==> src/rtl/data_request_arbiter.sv <==
// Round-robin arbiter for NCH data-request channels onto one memory port.
// It gates instruction fetch around data accesses and latches halt stickily.
module data_request_arbiter #(
    parameter int NCH  = 2,
    parameter int CNTW = 8
) (
    input  logic            CLK,
    input  logic            nRST,
    input  logic            halt,
    input  logic [NCH-1:0]  r_req,
    input  logic [NCH-1:0]  w_req,
    input  logic            iHit,
    input  logic            dHit,
    output logic            iRen,
    output logic            dRen,
    output logic            dWen,
    output logic [NCH-1:0]  gnt,
    output logic [NCH-1:0]  done,
    output logic            halted,
    output logic [CNTW-1:0] stall_cnt
);

    localparam int LW = (NCH > 1) ? $clog2(NCH) : 1;

    typedef enum logic [1:0] {
        FETCH  = 2'd0,
        DREAD  = 2'd1,
        DWRITE = 2'd2,
        HALTED = 2'd3
    } state_t;

    state_t          r_state;
    state_t          w_next_state;
    logic [NCH-1:0]  r_gnt;
    logic [LW-1:0]   r_last;
    logic            r_halted;
    logic [CNTW-1:0] r_stall_cnt;

    logic [NCH-1:0]  w_pending;
    logic            w_found;
    logic [LW-1:0]   w_winner;
    logic            w_winner_write;
    logic            w_in_data;
    logic            w_accept;

    assign w_pending      = r_req | w_req;
    assign w_winner_write = w_req[w_winner];
    assign w_in_data      = (r_state == DREAD) || (r_state == DWRITE);
    // Requests are only taken at an instruction boundary, or any cycle once parked.
    assign w_accept       = w_found && (((r_state == FETCH) && iHit) || (r_state == HALTED));

    // Scan starts one past the previous owner so every pending channel gets a turn.
    always_comb begin
        int idx;
        idx      = 0;
        w_found  = 1'b0;
        w_winner = '0;
        for (int i = 1; i <= NCH; i++) begin
            idx = int'(r_last) + i;
            if (idx >= NCH) begin
                idx = idx - NCH;
            end
            if (!w_found && w_pending[idx]) begin
                w_found  = 1'b1;
                w_winner = LW'(idx);
            end
        end
    end

    // NOTE: sequential state uses non-blocking assignments so every register
    // samples the pre-edge values regardless of block ordering.
    always_ff @(posedge CLK) begin
        if (!nRST) begin
            r_state <= FETCH;
        end else begin
            r_state <= w_next_state;
        end
    end

    // NOTE: the default assignment first keeps this block free of inferred latches.
    always_comb begin
        w_next_state = r_state;
        unique case (r_state)
            FETCH: begin
                if (w_accept) begin
                    w_next_state = w_winner_write ? DWRITE : DREAD;
                end else if (halt) begin
                    w_next_state = HALTED;
                end
            end
            DREAD, DWRITE: begin
                if (dHit) begin
                    w_next_state = (r_halted || halt) ? HALTED : FETCH;
                end
            end
            HALTED: begin
                if (w_accept) begin
                    w_next_state = w_winner_write ? DWRITE : DREAD;
                end
            end
            default: w_next_state = FETCH;
        endcase
    end

    always_comb begin
        iRen = (r_state == FETCH) && !halt;
        dRen = (r_state == DREAD);
        dWen = (r_state == DWRITE);
        done = {NCH{dHit && w_in_data}} & r_gnt;
    end

    always_ff @(posedge CLK) begin
        if (!nRST) begin
            r_gnt       <= '0;
            r_last      <= LW'(NCH - 1);
            r_halted    <= 1'b0;
            r_stall_cnt <= '0;
        end else begin
            r_halted <= r_halted || halt;
            if (w_accept) begin
                r_gnt       <= NCH'(1) << w_winner;
                r_last      <= w_winner;
                r_stall_cnt <= '0;
            end else if (w_in_data) begin
                if (dHit) begin
                    r_gnt <= '0;
                end else if (r_stall_cnt != '1) begin
                    r_stall_cnt <= r_stall_cnt + 1'b1;
                end
            end
        end
    end

    assign gnt       = r_gnt;
    assign halted    = r_halted;
    assign stall_cnt = r_stall_cnt;

endmodule

==> config.mk <==
export PLATFORM = asap7
export DESIGN_NAME = data_request_arbiter
export DESIGN_NICKNAME = d
export VERILOG_FILES = /design/src/rtl/data_request_arbiter.sv
export SDC_FILE = /design/constraint.sdc
export NUM_CORES = 1
export LEC_CHECK = 0
export BUFFER_PORTS_ARGS = -buffer_cell BUFx2_ASAP7_75t_R
export CAP_MARGIN = 15
export CORE_UTILIZATION = 47
export CORNER = TC
export DETAILED_ROUTE_END_ITERATION = 8
export GPL_ROUTABILITY_DRIVEN = 0
export MAX_ROUTING_LAYER = M5
export PLACE_DENSITY = 0.76
export SLEW_MARGIN = 10
export SYNTH_ARGS = -nofsm -noshare
export SYNTH_HDL_FRONTEND = slang
export SYNTH_SLANG_ARGS = --single-unit
export TNS_END_PERCENT = 5
==> constraint.sdc <==
# times in ps, capacitances in fF
create_clock -name CLK -period 220 [get_ports CLK]
set_input_delay 11 -clock CLK [delete_from_list [all_inputs] [get_ports CLK]]
set_output_delay 11 -clock CLK [all_outputs]
set_load 0.5 [all_outputs]
# Word-level counts from Yosys, hierarchy flattened
# Cells that the tools add are included.
# W data, S select, Z words.
dict set report totals {
  n_memories 0
  wordCells 69
  output_inout_bits 16
  mem_bits_ro 0
  mem_bits_rw 0
  latchBits 0
  ff_bits 14
}
dict set report classes {
  order_cmp 5
  shift 1
  n_div 0
  bitwise 4
  addsub 5
  reduce_logical 18
  eq_ne 7
  muxes 24
  mul 0
}
# op count
set op_table {}
lappend op_table {{$lt A32 B3 Y1 const B} 2}
lappend op_table {{$mux W32} 2}
lappend op_table {{$mux W2} 9}
lappend op_table {{$mux W1} 12}
lappend op_table {{$add A8 B1 Y8 const B} 1}
lappend op_table {{$ne A8 B8 Y1 const B} 1}
lappend op_table {{$pmux W2 S3} 1}
lappend op_table {{$reduce_and A3 Y1} 2}
lappend op_table {{$logic_and A1 B1 Y1} 5}
lappend op_table {{$eq A2 B2 Y1 const B} 2}
lappend op_table {{$ne A2 B2 Y1 const B} 2}
lappend op_table {{$reduce_bool A2 Y1} 2}
lappend op_table {{$reduce_or A2 Y1} 2}
lappend op_table {{$sub A3 B2 Y4 const B} 1}
lappend op_table {{$add A1 B2 Y3 const B} 1}
lappend op_table {{$ge A3 B2 Y1 const B} 1}
lappend op_table {{$logic_or A1 B1 Y1} 3}
lappend op_table {{$ne A3 B3 Y1 const B} 1}
lappend op_table {{$sub A2 B2 Y3 const B} 1}
lappend op_table {{$add A1 B1 Y2 const B} 1}
lappend op_table {{$and A2 B2 Y2} 1}
lappend op_table {{$eq A2 B1 Y1 const B} 1}
lappend op_table {{$ge A2 B2 Y1 const B} 1}
lappend op_table {{$logic_not A1 Y1} 2}
lappend op_table {{other kinds (6)} 7}

# Depth between registers and ports, before layout
# Gate-level depths: netlist of run 1.
dict set report depth {
  depth_word 15
  ltp_mapped 6
  depth_no_buf 4
}

# Worst setup path after synthesis of run 1
# No wires, ideal clock.
dict set report synth_timing {
  path_type {register to register}
  start {register r_state[1]}
  end {register r_stall_cnt[1], in the netlist stall_cnt[1]}
  setup_ps 20.1
  period_less_slack_ps 233.8
  t_arrival_ps 213.6
  stages_incl_launch_ff 7
  setup_slack_ps -13.8
  cell_sequence {DFFHQNx1 > BUFx4f > XOR2x2 > OA211x2 > BUFx4f > AO21x1 > AND3x2}
}
dict set report synth_between {
  elab_chain_len 5
  word_cells_on_any_way 10
  cone_classes {3 x eq/ne; 7 x reduce/logical}
}
# item line
set synth_rtl {}
lappend synth_rtl {{start: declaration} 32} ;# state_t r_state;
lappend synth_rtl {{start signal: assignment} 76} ;# r_state <= w_next_state;
lappend synth_rtl {{$logic_not A2 Y1} 50} ;# assign w_accept = w_found && (((r_state == FETCH) && iHit) || (r_state == HALTED));
lappend synth_rtl {{$logic_and A1 B1 Y1} 50}
lappend synth_rtl {{$logic_or A1 B1 Y1} 50}
lappend synth_rtl {{$logic_and A1 B1 Y1} 50}
lappend synth_rtl {{$reduce_or A2 Y1 (no source line)} --}
lappend synth_rtl {{end signal: assignment} 128} ;# r_stall_cnt <= r_stall_cnt + 1'b1;
lappend synth_rtl {{end: declaration} 37} ;# logic [CNTW-1:0] r_stall_cnt;
# Parallel ways exist; a longest one is shown, timed or not.
# A chain may end at the register's enable or synchronous reset.

# Worst setup path after layout of run 1
dict set report layout_timing {
  start {register r_state[1]}
  end {output port done[1]}
}
dict set report layout_between {
  elab_chain_len 4
  word_cells_on_any_way 5
  cone_classes {2 x eq/ne; 1 x bitwise; 2 x reduce/logical}
}
# item line
set layout_rtl {}
lappend layout_rtl {{$eq A2 B1 Y1 / $eq A2 B2 Y1 (equally long branches)} 48} ;# assign w_in_data = (r_state == DREAD) || (r_state == DWRITE);
lappend layout_rtl {{$logic_or A1 B1 Y1 (*)} 48}
lappend layout_rtl {{$logic_and A1 B1 Y1 (*)} 109} ;# done = {NCH{dHit && w_in_data}} & r_gnt;
lappend layout_rtl {{$and A2 B2 Y2 (*)} 109}
lappend layout_rtl {{end: declaration} 18} ;# output logic [NCH-1:0] done,
# Every way passes the cells marked *; elsewhere a longest branch is shown, timed or not.

==> results of run 1 <==
==> worst max-delay path by stage <==
stage               cells after the start  slack, ps                    start                        end
floorplan                               6        -10  r_state[0]$_SDFFE_PN0P_    r_state[0]$_SDFFE_PN0P_
global placement                        4         -3  r_state[1]$_SDFFE_PN0P_  stall_cnt[1]$_SDFFE_PP0P_
detailed placement                      4         -6  r_state[1]$_SDFFE_PN0P_  stall_cnt[1]$_SDFFE_PP0P_
CTS                                     4        -15  r_state[1]$_SDFFE_PN0P_                    done[1]
global route                            4        -22  r_state[1]$_SDFFE_PN0P_                    done[1]
finish                                  4        -16  r_state[1]$_SDFFE_PN0P_                    done[1]
==> state kept, by name (all words and copies together), names as in the netlist <==
signal and cells:
gnt 2, halted 1, r_last 1, r_state 2, stall_cnt 8
==> final cells by class <==
class	instances	area, sq um
clock buffers	4	0.335
inverters	17	0.758
repair buffers	45	3.78
flip-flops and latches	14	4.08
fillers	152	7.61
well taps	36	1.05
multi-input cells	67	7.32
==> through the flow <==
| step | total power [mW] | hold slack [ps] |
|---|---|---|
| after global placement | 0.334 | 39.6 |
| after CTS | 0.406 | 8.95 |
| after floorplan | 0.285 | 14.1 |
| after global routing | 0.428 | 8.25 |
| final | 0.414 | 9.47 |
| after detailed placement | 0.335 | 39.7 |
==> worst reg2reg max path, stage by stage, from the launching register on <==
cell and delay (ps):
DFFHQNx1 71, XNOR2x1 33, OR3x2 48, OR3x1 38, OA211x2 34
==> power by group through the flow <==
stage                     logic (mW)  registers (mW)  clock network, mW
after floorplan                0.168           0.117                  0
after global placement         0.213           0.120                  0
after detailed placement       0.214           0.121                  0
after CTS                      0.239           0.118             0.0490
after global routing           0.257           0.119             0.0514
final                          0.248           0.117             0.0489
==> cells by family after synthesis <==
logic type | after synthesis | share of synthesized area, %
AND/OR/NAND/NOR | 37 | 27.1
AO/OA/AOI/OAI | 27 | 25.6
buffers and inverters | 22 | 10.7
flip-flops | 14 | 32.5
XOR/XNOR | 3 | 4.06
==> cells in the mapped netlist <==
cell type  count  area share [%]
OR2x2          1            0.70
BUFx2          1            0.58
OA211x2        5             4.6
XOR2x2         1             1.3
AOI211x1       1             1.4
OAI21x1        4             3.7
XNOR2x1        2             2.8
AOI22x1        2             2.3
OA21x2         3             2.4
BUFx6f         2             2.3
NAND3x1        1             1.3
AO21x1         6             4.2
AOI21x1        2             1.9
BUFx4f         2             1.9
OR4x1          4             3.2
OR3x1          3             2.1
AO221x1        1             1.2
OR3x2          1            0.81
OA22x2         1             1.2
INVx1         17             5.9
AND4x1         1            0.81
OA31x2         1             1.7
AO22x1         1             1.0
AND3x2         1            0.81
NAND2x1        6             4.2
AND3x1         7             4.9
DFFHQNx1      14              32
NOR2x1         6             4.2
AND2x2         6             4.2
==> routing by layer <==
layer	wire length [um]	vias up
M7	0	-
M6	0	0
M5	12	0
M4	20	18
M3	132	51
M2	93	575
M1	-	433
==> cells in the final DEF, fill, tap and decap left out, drive strengths merged <==
cell type / Yosys / layout
OA31: 1 / 1
XOR2: 1 / 1
AND4: 1 / 1
AO221: 1 / 1
NAND3: 1 / 1
AOI211: 1 / 1
AND2: 6 / 6
AOI22: 2 / 2
OAI21: 4 / 4
AO22: 1 / 1
INV: 17 / 17
BUF: 5 / 49
AO21: 6 / 6
OA211: 5 / 5
OA21: 3 / 3
NAND2: 6 / 6
OR3: 4 / 4
AOI21: 2 / 2
AND3: 8 / 8
OR4: 4 / 4
DFFHQN: 14 / 14
NOR2: 6 / 6
OR2: 1 / 1
XNOR2: 2 / 2
OA22: 1 / 1
==> timing repair <==
action	in CTS	in global routing
pin swaps	3	1
setup buffers	1	0
endpoints found under the hold margin	2	0
setup endpoints to repair	11	14
resized for setup	8	3
hold buffers	3	0
==> impl_metrics.toml, run 1 <==
[status]
outcome = "finished with violations"
violations = "setup timing"

[synth]
synth-seq-area-share_pct = 32.5
syn_avg_cell_area_sq_um = 0.122
syn-num-nets = 112
postSynthCellCount = 103
yosys_register_bits = 14
yosysWarnings = 1
synth_cell_type_count = 29
synth_area_sq_um = 12.6

[drt]
vias_per_cell = 5.89
wl_per_cell_um = 1.42
ant_nets = 0
drcViolationCount = 0
via_count = 1077
drt_iter0_drc = 7
wl_um = 259
first_pass_iters = 2

[cts]
cts_buffers = 3
clk_pin_slew_worst_paths_ps = 28
root_buffer = "BUFx2"
cts.sinks = 14
worstSkewPairLatency_ps = 44
cts_tree = "built"
htreeDepth = 1
clock_path_buffers = 2

[run]
maxCapViolations = 0

[placed_design]
portBuffers = 24
dp_slack_ps = -6.06
placedInstanceArea_sq_um = 16.3
place_hpwl_um = 197
placed_cells = 175

[cells_and_area]
final_cell_area_sq_um = 17.3
areaGrowthSynthToFinish_pct = 37.8
final_core_util_pct = 69.5
drive_gt1_share_pct = 48.3
layout.nets = 157
antenna_cells = 0
final_cells = 183

[setup_path]
critical-path-slowest-cell = "DFFHQNx1"
cpPeakStageDelay_ps = 71
required_ps = 209
crit_chain = "XOR2x2 > BUFx6f > AND3x1 > BUFx3"
reg2reg_from = "r_state[1]$_SDFFE_PN0P_"
start_kind = "register"
worstSetupEndpointType = "output port"
cp_num_buf_inv = 2
cp_max_fo = 5
arrival_ps = 225
critPathKind = "reg2out"
r2r_end = "stall_cnt[6]$_SDFFE_PP0P_"
reg2reg_setup_slack_ps = -6
worst-r2r-cell-count = 4
critical_path.top_delay_family = "flip-flops"

[global_route]
grt-ovfl-total = 0
grt_max_degree = 9
grt_pass1_wl_um = 437
top_usage_layer = "M3"
grt_pass1_vias = 1045
m4_usage_pct = 3.06
grtUsagem3_pct = 13.6
grt_use_total_pct = 8.68
grt_use_m2_pct = 13.0

[timing]
relSlewSlack_pct = 83.7
skew_ps = 3.27
worst_slew_pin_slew_ps = 52.1
maxSlewViolCount = 0
fmax_mhz = 4240
hold_violations = 0
layout_setup_ws_ps = -16.1
setup_violations = 8
finalCriticalPeriod_ps = 236
fin_tns_setup_ps = -50.0
grt_setup_unrepaired = "yes"
period_share_pct = 107

[min_path]
min_path_cells = 3
hold_path.class = "in2reg"
hp-start = "nRST"
hold-path-endpoint = "gnt[1]$_SDFFE_PN0P_"

[pwr]
p_leak_nw = 16.2
p_comb_share_pct = 59.9
p_seq_share_pct = 28.3
p_sw_mw = 0.150
sw_frac_of_total_pct = 36.2
pwr-share-clk_pct = 11.8
max-vdd-ir-drop_mv = 11.1
cellPowerDensity_mw_per_mm2 = 23900
p_int_mw = 0.264

[floorplan]
start_util_pct = 50.4
io_pins = 25
die_h_um = 7.17
rows = 18
die_width_um = 7.17
core_area_sq_um = 24.9
die_area_sq_um = 51.4
Note: power is estimated with default switching activity, not from simulation.
==> run 2: changes to the inputs <==
ABC_AREA = 1   (was not set)
CORE_UTILIZATION = 48   (was 47)
==> run 2 against run 1 <==
Compared with the run above: the run still ends with setup timing unresolved; die area increased by 5.2%; register-to-register slack got worse by 18 ps; count of clock-buffer cells in the layout unchanged; cell area increased by 17%; first-iteration DRC count unchanged; critical endpoint is now r_state[0]$_SDFFE_PN0P_; highest routed layer unchanged.
==> impl_metrics.toml, run 2 <==
[drt]
via_count = 1129
wl_per_cell_um = 1.21
drt_iter0_drc = 7
vias_per_cell = 5.28
wl_um = 260
wl_m4_um = 16
wl_m2_um = 104
wl_m3_um = 124
ant_nets = 0
first_pass_iters = 2
drcViolationCount = 0

[setup_path]
cp_max_fo = 4
required_ps = 264
arrival_ps = 289
critPathKind = "reg2reg"
reg2reg_setup_slack_ps = -24
reg2reg_from = "r_state[1]$_SDFFE_PN0P_"
worst-r2r-cell-count = 9
r2r_end = "r_state[0]$_SDFFE_PN0P_"
start_kind = "register"
worstSetupEndpointType = "register"

[timing]
finalCriticalPeriod_ps = 244
relSlewSlack_pct = 85.3
hold_violations = 0
period_share_pct = 111
grt_setup_unrepaired = "yes"
worst_slew_pin_slew_ps = 47.1
fin_tns_setup_ps = -309
layout_setup_ws_ps = -24.5
maxSlewViolCount = 0
fmax_mhz = 4090
skew_ps = 3.08
setup_violations = 16

[synth]
yosys_register_bits = 14
synth_most_common_cell = "INVx1"
syn_avg_cell_area_sq_um = 0.119
syn-num-nets = 125
yosys_most_used_dff = "DFFHQNx1"
postSynthCellCount = 116
synth-seq-area-share_pct = 29.7
yosysWarnings = 1
synth_cell_type_count = 18
synth_area_leaders = "DFFHQNx1, AOI21x1, NAND2x1"
synthArstFlopShare_pct = 0
synth_top_area_share_pct = 29.7
netlist.top_cell.by_area = "DFFHQNx1"
synth_common_cells = "INVx1, NAND2x1, AOI21x1, DFFHQNx1, NOR2x1"
synth_area_sq_um = 13.8

[global_route]
grt_max_degree = 9
grt_pass1_vias = 1109
grt-ovfl-total = 0
grt_use_total_pct = 8.31
grt_pass1_wl_um = 436

[cells_and_area]
layout.nets = 186
antenna_cells = 0
layout_common_cells = "BUFx2, BUFx3, INVx1, NAND2x1, AOI21x1"
largest_register_ff_count = 8
areaGrowthSynthToFinish_pct = 47.8
drive_gt1_share_pct = 50.6
final_cell_area_sq_um = 20.3
final_core_util_pct = 74.9

[cts]
clock_path_buffers = 2
root_buffer = "BUFx2"
cts_tree = "built"
htreeDepth = 1
worstSkewPairLatency_ps = 44
cts.sinks = 14
clk_pin_slew_worst_paths_ps = 29
cts_buffers = 3

[pwr]
cellPowerDensity_mw_per_mm2 = 22600
p_leak_nw = 19.4
max-vdd-ir-drop_mv = 11.3
p_total_mw = 0.460

[status]
violations = "setup timing"
outcome = "finished with violations"

[floorplan]
io_pins = 25
die_h_um = 7.35
core_area_sq_um = 27.1
die_width_um = 7.35
start_util_pct = 50.7
die_area_sq_um = 54.1
rows = 19

[min_path]
hp-start = "w_req[0]"
min_path_cells = 4
hold_path.class = "in2reg"
hold-path-endpoint = "r_state[0]$_SDFFE_PN0P_"

[placed_design]
placedInstanceArea_sq_um = 18.9
portBuffers = 24
place_hpwl_um = 221

[run]
maxCapViolations = 0
## run 2: changes by cell type in the layout (fill, tap and decap cells not counted), moves of 6 or more
cell / previous run / this run
BUFx3: 19 / 27
NOR2x1: 5 / 11
NAND2x1: 6 / 14
NOR2x2: 1 / 9
AOI21x1: 2 / 14
## run 2: worst max-delay path, stage by stage, from the launching register on
cell      delay, ps
DFFHQNx2         78
INVx4            15
NOR2x2           13
NOR2x2           16
BUFx6f           20
NOR2x2           14
BUFx3            22
AOI21x1          19
AND3x1           35
AOI21x1          11
## run 2: worst max-delay path by stage
stage	startpoint	end	cells after the start
global route	r_state[0]$_SDFFE_PN0P_	r_state[1]$_SDFFE_PN0P_	9
global placement	r_state[1]$_SDFFE_PN0P_	gnt[0]$_SDFFE_PN0P_	9
detailed placement	r_state[0]$_SDFFE_PN0P_	r_state[0]$_SDFFE_PN0P_	8
finish	r_state[1]$_SDFFE_PN0P_	r_state[0]$_SDFFE_PN0P_	9
floorplan	r_state[0]$_SDFFE_PN0P_	stall_cnt[1]$_SDFFE_PP0P_	8
CTS	r_state[1]$_SDFFE_PN0P_	done[1]	7
## run 2: metrics by stage
stage | hold slack [ps] | worst slack (ps) | instances
detailed placement | 37.0 | -15.8 | 202
global placement | 36.7 | -11.4 | 202
floorplan | 8.71 | -27.3 | 116
CTS | 0.746 | -27.3 | 211
global route | 2.20 | -34.4 | 214
finish | 1.94 | -24.5 | 214
## run 2: power breakdown
group	leakage (nW)	switching, mW	internal, mW
Sequential	3.16	0.0162	0.102
Clock	0.341	0.0272	0.0223
Combinational	15.8	0.142	0.150
Total	19.4	0.185	0.275
## run 2: metal layers
metal  share of wire [%]  vias to the layer above  global-route usage (%)
M6                     0                        0                       -
M3                    48                       48                    13.3
M7                     0                        -                       -
M1                     -                      475                       -
M5                   5.4                        0                    2.80
M2                    40                      588                    13.1
M4                   6.2                       18                    1.85
## run 2: kinds of logic after synthesis
kind of cell	share of synthesized area, %
and+or+nand+nor	35.4
AOI/OAI and AO/OA	20.2
buffers and inverters	8.90
DFF	29.7
xor gates and xnor gates	5.83
## run 2: final cells by class
| class | instances | area (sq um) |
|---|---|---|
| clock buffers | 4 | 0.335 |
| fillers | 135 | 6.81 |
| inverters | 25 | 1.27 |
| multi-input cells | 77 | 8.69 |
| flip-flops and latches | 14 | 4.10 |
| well taps | 38 | 1.11 |
| repair buffers | 56 | 4.84 |
## run 2: repair_timing
item / CTS / global route
endpoints found under the setup margin: 16 / 16
gates resized for setup: 10 / 1
hold endpoints to repair: 4 / 0
setup buffers: 3 / 3
pin swaps: 5 / 2
gates cloned: 0 / 0
hold buffers: 2 / 0
